## config.mk

```make
export PLATFORM = ihp-sg13g2
export DESIGN_NAME = lsu_mem_stage
export DESIGN_NICKNAME = d
export VERILOG_FILES = /design/src/rtl/lsu_mem_stage_pkg.sv /design/src/rtl/lsu_mem_stage_load_align.sv /design/src/rtl/lsu_mem_stage.sv
export SDC_FILE = /design/constraint.sdc
export NUM_CORES = 1
export LEC_CHECK = 0
export BUFFER_PORTS_ARGS = -buffer_cell sg13g2_buf_2
export CORE_UTILIZATION = 45
export DETAILED_ROUTE_END_ITERATION = 16
export PLACE_DENSITY = 0.71
export SYNTH_ARGS = -nofsm -noshare
export SYNTH_HDL_FRONTEND = slang
export SYNTH_SLANG_ARGS = --single-unit
```

## constraint.sdc

```tcl
create_clock -name clk -period 3 [get_ports clk]
set_input_delay 0.45 -clock clk [delete_from_list [all_inputs] [get_ports clk]]
set_output_delay 0.45 -clock clk [all_outputs]
set_load 0.01 [all_outputs]
```

## src/rtl/lsu_mem_stage_pkg.sv

```systemverilog
// Shared configuration, ISA and CPU types for the load/store unit, plus the
// lane/alignment helpers used when an op is accepted.
package cpu_config;
    localparam int XLEN = 32;
endpackage

package riscv_types;
    typedef logic [4:0] rs_addr_t;
endpackage

package cpu_types;
    typedef enum logic [2:0] {
        LSU_LB, LSU_LH, LSU_LW, LSU_LBU, LSU_LHU, LSU_SB, LSU_SH, LSU_SW
    } lsu_op_t;

    typedef enum logic [1:0] {
        ST_IDLE, ST_REQ, ST_RESP
    } lsu_state_t;
endpackage

package lsu_mem_stage_pkg;
    import cpu_config::*;
    import cpu_types::*;

    function automatic logic lsu_is_load(input lsu_op_t op);
        return (op == LSU_LB) || (op == LSU_LH) || (op == LSU_LW) ||
               (op == LSU_LBU) || (op == LSU_LHU);
    endfunction

    function automatic logic lsu_misaligned(input lsu_op_t op, input logic [1:0] off);
        logic bad;
        case (op)
            LSU_LH, LSU_LHU, LSU_SH: bad = off[0];
            LSU_LW, LSU_SW:          bad = |off;
            default:                 bad = 1'b0;
        endcase
        return bad;
    endfunction

    function automatic logic [XLEN/8-1:0] lsu_byte_en(input lsu_op_t op, input logic [1:0] off);
        logic [XLEN/8-1:0] be;
        case (op)
            LSU_LB, LSU_LBU, LSU_SB: be = 4'b0001 << off;
            LSU_LH, LSU_LHU, LSU_SH: be = 4'b0011 << off;
            default:                 be = 4'b1111;
        endcase
        return be;
    endfunction

    // Store data is replicated so every candidate lane carries it; be selects.
    function automatic logic [XLEN-1:0] lsu_store_data(input lsu_op_t op, input logic [XLEN-1:0] data);
        logic [XLEN-1:0] lanes;
        case (op)
            LSU_SB:  lanes = {4{data[7:0]}};
            LSU_SH:  lanes = {2{data[15:0]}};
            default: lanes = data;
        endcase
        return lanes;
    endfunction
endpackage

```

## src/rtl/lsu_mem_stage_load_align.sv

```systemverilog
// Extracts the addressed byte/halfword/word from a bus word and extends it.
module lsu_load_align
    import cpu_config::*, cpu_types::*;
(
    input  logic [XLEN-1:0] rdata,
    input  logic [1:0]      offset,
    input  lsu_op_t         op,
    output logic [XLEN-1:0] result
);
    logic [XLEN-1:0] shifted;

    assign shifted = rdata >> {offset, 3'b000};

    always_comb begin
        result = shifted;
        case (op)
            LSU_LB:  result = {{(XLEN-8){shifted[7]}}, shifted[7:0]};
            LSU_LBU: result = {{(XLEN-8){1'b0}}, shifted[7:0]};
            LSU_LH:  result = {{(XLEN-16){shifted[15]}}, shifted[15:0]};
            LSU_LHU: result = {{(XLEN-16){1'b0}}, shifted[15:0]};
            default: result = shifted;
        endcase
    end
endmodule

```

## src/rtl/lsu_mem_stage.sv

```systemverilog
// Memory stage of the load/store unit: one outstanding bus access at a time,
// with alignment checks, a per-access timeout and flush-driven writeback kill.
module lsu_mem_stage
    import cpu_config::*, riscv_types::*, cpu_types::*, lsu_mem_stage_pkg::*;
#(
    parameter int MAX_WAIT = 255
) (
    input  logic              clk,
    input  logic              rst,
    input  logic              in_valid,
    output logic              in_ready,
    input  lsu_op_t           in_op,
    input  logic [XLEN-1:0]   in_addr,
    input  logic [XLEN-1:0]   in_wdata,
    input  rs_addr_t          in_rd_addr,
    input  logic              in_rd_en,
    input  logic              flush,
    output logic              dmem_req,
    output logic              dmem_we,
    output logic [XLEN-1:0]   dmem_addr,
    output logic [XLEN/8-1:0] dmem_be,
    output logic [XLEN-1:0]   dmem_wdata,
    input  logic              dmem_gnt,
    input  logic              dmem_rvalid,
    input  logic              dmem_err,
    input  logic [XLEN-1:0]   dmem_rdata,
    output logic [XLEN-1:0]   lsu_res,
    output logic              lsu_res_en,
    output rs_addr_t          rd_addr_o,
    output logic              rd_en_o,
    output logic              misalign_o,
    output logic              bus_err_o
);
    localparam int CNT_W = $clog2(MAX_WAIT + 1);

    lsu_state_t        state;
    logic [CNT_W-1:0]  wait_cnt;
    logic              kill_q;
    lsu_op_t           op_q;
    logic [XLEN-1:0]   addr_q;
    logic [XLEN-1:0]   wdata_q;
    logic [XLEN/8-1:0] be_q;
    rs_addr_t          rd_q;
    logic              rd_en_q;
    logic              accept;
    logic              timeout;
    logic              wb_ok;
    logic [XLEN-1:0]   load_res;

    assign in_ready = (state == ST_IDLE) && !rst;
    assign accept   = in_valid && in_ready && !flush;
    assign timeout  = (wait_cnt == CNT_W'(MAX_WAIT - 1));
    assign wb_ok    = lsu_is_load(op_q) && rd_en_q && (rd_q != '0) && !kill_q && !flush;

    // Bus request fields come straight from the latched op and are held until gnt.
    assign dmem_req   = (state == ST_REQ);
    assign dmem_we    = dmem_req && !lsu_is_load(op_q);
    assign dmem_addr  = dmem_req ? {addr_q[XLEN-1:2], 2'b00} : '0;
    assign dmem_be    = dmem_req ? be_q : '0;
    assign dmem_wdata = dmem_req ? wdata_q : '0;

    lsu_load_align u_load_align (
        .rdata  (dmem_rdata),
        .offset (addr_q[1:0]),
        .op     (op_q),
        .result (load_res)
    );

    always_ff @(posedge clk) begin
        if (accept) begin
            op_q    <= in_op;
            addr_q  <= in_addr;
            wdata_q <= lsu_store_data(in_op, in_wdata);
            be_q    <= lsu_byte_en(in_op, in_addr[1:0]);
            rd_q    <= in_rd_addr;
            rd_en_q <= in_rd_en;
        end
    end

    always_ff @(posedge clk) begin
        if (rst) begin
            state      <= ST_IDLE;
            wait_cnt   <= '0;
            kill_q     <= 1'b0;
            lsu_res    <= '0;
            lsu_res_en <= 1'b0;
            rd_addr_o  <= '0;
            rd_en_o    <= 1'b0;
            misalign_o <= 1'b0;
            bus_err_o  <= 1'b0;
        end else begin
            lsu_res_en <= 1'b0;
            rd_en_o    <= 1'b0;
            misalign_o <= 1'b0;
            bus_err_o  <= 1'b0;
            case (state)
                ST_IDLE: begin
                    if (accept) begin
                        if (lsu_misaligned(in_op, in_addr[1:0])) begin
                            misalign_o <= 1'b1;
                        end else begin
                            state    <= ST_REQ;
                            wait_cnt <= '0;
                            kill_q   <= 1'b0;
                        end
                    end
                end
                ST_REQ: begin
                    wait_cnt <= wait_cnt + CNT_W'(1);
                    // A grant wins over a coincident flush: the response must still be drained.
                    if (dmem_gnt) begin
                        state <= ST_RESP;
                        if (flush) kill_q <= 1'b1;
                    end else if (flush) begin
                        state <= ST_IDLE;
                    end else if (timeout) begin
                        state     <= ST_IDLE;
                        bus_err_o <= 1'b1;
                    end
                end
                ST_RESP: begin
                    wait_cnt <= wait_cnt + CNT_W'(1);
                    if (dmem_rvalid) begin
                        state <= ST_IDLE;
                        if (dmem_err) begin
                            bus_err_o <= 1'b1;
                        end else if (wb_ok) begin
                            lsu_res    <= load_res;
                            lsu_res_en <= 1'b1;
                            rd_addr_o  <= rd_q;
                            rd_en_o    <= 1'b1;
                        end
                    end else begin
                        if (flush) kill_q <= 1'b1;
                        if (timeout) begin
                            state     <= ST_IDLE;
                            bus_err_o <= 1'b1;
                        end
                    end
                end
                default: state <= ST_IDLE;
            endcase
        end
    end
endmodule

```

==> flow_metrics.py, run 1 <==
metrics = {
    "die": {
        "design.portCount": 224,
        "die_height_um": 202,
        "core_area_mm2": 0.0271,
        "n_tap_cell": 0,
        "die_area_mm2": 0.0409,
        "fp.dieW_um": 202,
        "fp-row-count": 43,
        "start_util_pct": 46.5,
    },
    "sta": {
        "finalHoldViolCount": 0,
        "totalNegativeSetupSlack_ns": 0,
        "final.hold.worst_slack_ns": 0.275,
        "period_needed_ns": 2.17,
        "finalSetupViolCount": 0,
        "max_clock_freq_mhz": 461,
        "finalCritPeriodShare_pct": 72.2,
        "max_fanout_violation_count": 1,
        "setup_repair_after_global_routing_missed_its_margin": "no",
        "max_slew_headroom_pct": 79.1,
        "worstMarginPinSlew_ns": 0.523,
        "slew_violations": 0,
        "timing.clock.skew_ns": 0.00811,
    },
    "yosys": {
        "synth-seq-area-share_pct": 49.8,
        "synth-main-ff-cell": "sg13g2_dfrbpq_1",
        "mappedNetlistArea_mm2": 0.0126,
        "synth_cell_types": 35,
        "postSynthAreaPerCell_um2": 17.5,
        "synth_largest_area_cell": "sg13g2_dfrbpq_1",
        "synthTopCellsByArea": "sg13g2_dfrbpq_1, sg13g2_mux2_1, sg13g2_and2_1",
        "yosys.area.top_type_share_pct": 49.8,
        "synth_seq_cells": 128,
        "synthCells": 721,
        "ys.warnings.count": 1,
    },
    "layout": {
        "antenna_diode_count": 0,
        "layout_common_cells": "sg13g2_buf_2, sg13g2_dfrbpq_1, sg13g2_tiehi",
        "final_design_instance_area_without_fill_mm2": 0.0169,
        "syn2layout_area_growth_pct": 33.9,
        "final_nets": 1234,
        "fill_cells": 1442,
        "layout.cells.most_common": "sg13g2_buf_2",
        "stdcell_count": 1120,
        "post_route_cells_drive_above_1_share_pct": 24.6,
    },
    "clocking": {
        "clk_root_buffer_cell": "sg13g2_buf_8",
        "cts_resized": 0,
        "cts_setup_buffers": 0,
        "tritoncts.num_buffers": 49,
        "cts_hold_buffers": 0,
        "clockBufferDepth": 3,
        "tritoncts_clock_tree": "built",
        "cts.sinks": 128,
        "worstSkewPairLatency_ns": 0.37,
        "cts.htree.levels": 5,
        "path_clk_slew_ns": 0.02,
    },
    "run_status": {
        "run_status": "complete, but fails checks",
        "violated_checks": "max-fanout violations",
    },
    "setup_path": {
        "worstPathMaxFanout": 8,
        "reg2regPathDepth": 6,
        "critical_path.reg2reg.endpoint": "lsu_res[24]",
        "crit_path_start_kind": "register",
        "worst-endpoint-arrival_ns": 1.72,
        "launch_point_of_the_worst_reg_to_reg_path": "op_q[0]",
        "end_kind": "output port",
        "critical_path.endpoint": "dmem_wdata[31]",
        "timing.critical_path.from": "state[0]",
        "reg2reg_slack_ns": 1.30,
        "critical_path_required_ns": 2.55,
        "crit_type": "reg -> out",
    },
    "grt": {
        "global_route.usage.total_pct": 9.48,
        "number_of_global_route_vias_before_repair": 6405,
        "maximum_number_of_pins_on_one_net_before_global_route_repair": 17,
        "grt-ovfl-total": 0,
        "wire_length_of_the_first_global_routing_pass_um": 44400,
        "number_of_antenna_violations_at_the_first_check_in_global_routing": 0,
    },
    "min_path": {
        "hold_path.class": "in -> reg",
    },
    "drt": {
        "routedWlPerCell_um": 26.2,
        "drc": 0,
        "first_iter_violations": 242,
        "routed_wire_length_um": 29400,
        "detail-route-antenna-nets": 0,
        "via_count": 6031,
        "drt-pass1-iter-count": 4,
        "via_cell_ratio": 5.38,
    },
    "power_and_ir_drop": {
        "leakage_nw": 748,
        "power_density_mw_per_mm2": 319,
        "max_vdd_drop_mv": 4.20,
        "power_after_layout_mw": 5.38,
    },
    "placement": {
        "detailed_place.area_mm2": 0.0154,
        "gp_congestion": 0.594,
        "dp_hpwl_um": 23600,
        "portBuffers": 221,
        "dp_cells": 1071,
    },
    "flow_run": {
        "cap_violations": 0,
    },
}
## cell type report
cell class / instances / area (µm²) / share of cell area (%)
Sequential cell: 128 / 6270 / 37.2
Multi-Input combinational cell: 504 / 5540 / 32.9
Timing Repair Buffer: 287 / 2480 / 14.7
Clock buffer: 49 / 1500 / 8.92
Tie cell: 130 / 943 / 5.59
Inverter: 22 / 122 / 0.721
## sequential cells by signal, summed over array words and instances, names as in the netlist, 2 cells and up
signal     flops
addr_q        32
be_q           4
lsu_res       32
op_q           3
rd_addr_o      5
rd_q           5
state          2
wait_cnt       8
wdata_q       32
## critical path, cell delays in order (launching register included)
cell and delay, ns:
sg13g2_dfrbpq_1 0.23, sg13g2_nor2b_1 0.35, sg13g2_buf_1 0.21, sg13g2_buf_1 0.17, sg13g2_buf_1 0.18, sg13g2_and2_1 0.12, sg13g2_buf_2 0.08
## per-layer routing
layer	share of wire [%]	up-vias	global-route usage, %	wire, µm
Metal1	-	3255	-	-
Metal2	54	2720	23.3	15900
Metal3	45	56	15.4	13200
Metal4	0.96	0	0.140	283
Metal5	0	-	0	0
## cell usage after synthesis (2+ instances only)
master           number
sg13g2_nor3_1         8
sg13g2_mux2_1        99
sg13g2_buf_2         22
sg13g2_inv_1         21
sg13g2_nor2_1        28
sg13g2_buf_4          7
sg13g2_buf_1         31
sg13g2_nand3b_1       2
sg13g2_nor4_1         3
sg13g2_or2_1         19
sg13g2_and4_1         2
sg13g2_a21oi_1       64
sg13g2_and3_1         4
sg13g2_nand2_1       62
sg13g2_nand4_1        2
sg13g2_nor2b_1        4
sg13g2_a21o_1         3
sg13g2_a21oi_2        2
sg13g2_xor2_1         3
sg13g2_nand3_1       25
sg13g2_nand2b_1       6
sg13g2_a22oi_1       16
sg13g2_dfrbpq_1     128
sg13g2_a221oi_1      14
sg13g2_o21ai_1       62
sg13g2_buf_8          5
sg13g2_and2_1        71
## kinds of logic (layout without fill, tap and decap cells)
family,count (synthesis),in the layout,synth area share [%]
simple gates,239,239,16.4
mux,100,100,14.6
other cells,2,130,0.115
compound gates,161,161,12.6
xor+xnor,4,4,0.461
buf+inv,87,358,6.08
flops,128,128,49.8
## stage by stage
stage / util [%] / setup slack (ns)
floorplan: - / 1.66
global placement: 56.7 / 1.12
detailed placement: 56.7 / 1.05
CTS: 62.3 / 0.810
global route: 62.3 / 0.699
finish: 62.3 / 0.833
## power by group
part           total (mW)  switching (mW)  internal (mW)
clock                2.21           0.632           1.58
combinational       0.507           0.245          0.262
sequential           2.66          0.0861           2.58
## worst min-delay path by stage
stage	start	end	slack, ns	depth (start not counted)
final	in_addr[11]	addr_q[11]	0.27	2
after floorplan	be_q[0]	be_q[0]	0.26	2
after detailed placement	wdata_q[24]	wdata_q[24]	0.28	2
after global placement	wdata_q[24]	wdata_q[24]	0.27	2
after CTS	in_addr[15]	addr_q[15]	0.24	2
after global routing	in_addr[15]	addr_q[15]	0.24	2
Note: power is estimated with default switching activity, not from simulation.
==> run 2: changes to the inputs <==
clock period = 2 ns   (was 3 ns; I/O delays follow)
==> run 2 against run 1 <==
The flow still finishes with violations (max-fanout violations). Register-to-register slack worse by 0.83 ns. Wire length shrank 1.7%. Core utilization up 0.25 points. Via count fell by 0.41%. Total power increased by 50%. Global-route usage down 0.19 points. Count of clock-buffer cells in the layout is the same. Non-clock buffer count up 8. Clock power grew 49%. Clock skew fell by 0.0018 ns. Critical endpoint is now dmem_wdata[22].
==> flow_metrics.py, run 2 (synthesis results as in run 1) <==
metrics = {
    "clocking": {
        "clockBufferDepth": 3,
        "cts.htree.levels": 5,
        "tritoncts.num_buffers": 49,
        "cts_hold_buffers": 0,
        "worstSkewPairLatency_ns": 0.37,
        "path_clk_slew_ns": 0.02,
        "cts_resized": 0,
        "cts_setup_buffers": 0,
        "cts.sinks": 128,
        "clk_root_buffer_cell": "sg13g2_buf_8",
        "tritoncts_clock_tree": "built",
    },
    "setup_path": {
        "worstPathMaxFanout": 8,
        "worst-endpoint-arrival_ns": 1.52,
        "end_kind": "output port",
        "crit_path_start_kind": "register",
        "critical_path_required_ns": 1.70,
        "crit_type": "reg -> out",
    },
    "layout": {
        "syn2layout_area_growth_pct": 34.5,
        "multi_input_comb_area_mm2": 0.00554,
        "final_nets": 1242,
        "layout_top_registers": "addr_q (32), lsu_res (32), wdata_q (32)",
        "fill_cells": 1420,
        "post_route_cells_drive_above_1_share_pct": 24.9,
        "layout_common_cells": "sg13g2_buf_2, sg13g2_dfrbpq_1, sg13g2_tiehi",
        "layout.cells.most_common": "sg13g2_buf_2",
        "antenna_diode_count": 0,
        "register_area_mm2": 0.00627,
    },
    "run_status": {
        "violated_checks": "max-fanout violations",
        "run_status": "complete, but fails checks",
    },
    "sta": {
        "period_needed_ns": 1.82,
        "worstMarginPinSlew_ns": 0.399,
        "finalHoldViolCount": 0,
        "max_fanout_violation_count": 1,
        "max_clock_freq_mhz": 548,
        "timing.clock.skew_ns": 0.00630,
        "totalNegativeSetupSlack_ns": 0,
        "finalCritPeriodShare_pct": 91.2,
        "finalSetupViolCount": 0,
        "slew_violations": 0,
        "setup_repair_after_global_routing_missed_its_margin": "no",
        "max_slew_headroom_pct": 84.1,
    },
    "grt": {
        "number_of_antenna_violations_at_the_first_check_in_global_routing": 0,
        "number_of_global_route_vias_before_repair": 6386,
        "wire_length_of_the_first_global_routing_pass_um": 43800,
        "global_route.usage.total_pct": 9.30,
        "maximum_number_of_pins_on_one_net_before_global_route_repair": 17,
        "grt-ovfl-total": 0,
    },
    "power_and_ir_drop": {
        "max_vdd_drop_mv": 10.8,
        "leakage_nw": 746,
        "power_density_mw_per_mm2": 476,
        "power_after_layout_mw": 8.06,
    },
    "drt": {
        "first_iter_violations": 232,
        "drc": 0,
        "route.metal3.wl_um": 13100,
        "routedWlPerCell_um": 25.6,
        "via_count": 6006,
        "uppermost_layer_routed": "Metal4",
        "wl_metal2_um": 15500,
        "via_cell_ratio": 5.32,
        "routed_wire_length_um": 28900,
        "wl_metal4_um": 307,
        "drt-pass1-iter-count": 4,
        "detail-route-antenna-nets": 0,
    },
    "placement": {
        "gp_congestion": 0.589,
        "dp_hpwl_um": 23500,
        "portBuffers": 221,
    },
    "die": {
        "die_area_mm2": 0.0409,
        "core_area_mm2": 0.0271,
        "fp-row-count": 43,
        "n_tap_cell": 0,
        "start_util_pct": 46.5,
        "design.portCount": 224,
        "fp.dieW_um": 202,
        "die_height_um": 202,
    },
    "flow_run": {
        "cap_violations": 0,
    },
    "min_path": {
        "hold_path.class": "in -> reg",
    },
}
## run 2: cell types whose count changed in the layout (fill, tap and decap cells not counted)
| cell | change |
|---|---|
| sg13g2_nor2b_2 | +1 |
| sg13g2_nor2b_1 | -1 |
| sg13g2_buf_1 | +4 |
| sg13g2_buf_2 | +4 |
## run 2: final cells by class
| class | count | area share, % |
|---|---|---|
| repair buffers | 295 | 15.1 |
| tie cells | 130 | 5.57 |
| inverters | 22 | 0.718 |
| clock buffers | 49 | 8.88 |
| multi-input cells | 504 | 32.7 |
| flip-flops and latches | 128 | 37.0 |
## run 2: final timing paths
path	from	to	slack [ns]	cells after the start
setup reg to reg	state[1]	wdata_q[19]	0.47	6
setup / recovery	state[0]	dmem_wdata[22]	0.18	6
hold reg to reg	wdata_q[24]	wdata_q[24]	0.28	2
hold / removal	in_rd_en	rd_en_q	0.13	2
## run 2: through the flow
stage	std cells	cell area, µm²	hold WS, ns	worst slack (ns)	util, %
after detailed placement	1079	15400	0.279	0.317	57.0
after floorplan	849	13500	0.262	0.812	-
after global placement	1079	15400	0.281	0.344	57.0
after global routing	1128	16900	0.0887	0.0236	62.5
final	1128	16900	0.128	0.176	62.5
after CTS	1128	16900	0.102	0.0420	62.5
## run 2: worst max-delay path: stages (launching register included)
cell and delay (ns):
sg13g2_dfrbpq_1 0.22, sg13g2_buf_1 0.18, sg13g2_nor2b_2 0.20, sg13g2_buf_2 0.16, sg13g2_buf_1 0.17, sg13g2_and2_1 0.13
sg13g2_buf_2 0.09
## run 2: per-layer routing
metal   track usage [%]  vias up
Metal3             15.1       68
Metal4                0        0
Metal1                -     3272
Metal2             22.9     2666
Metal5                0        -
## run 2: where the power goes
part | switching, mW | total, mW | internal, mW
sequential | 0.131 | 4.00 | 3.87
clock | 0.935 | 3.30 | 2.37
combinational | 0.362 | 0.757 | 0.395
total | 1.43 | 8.06 | 6.63
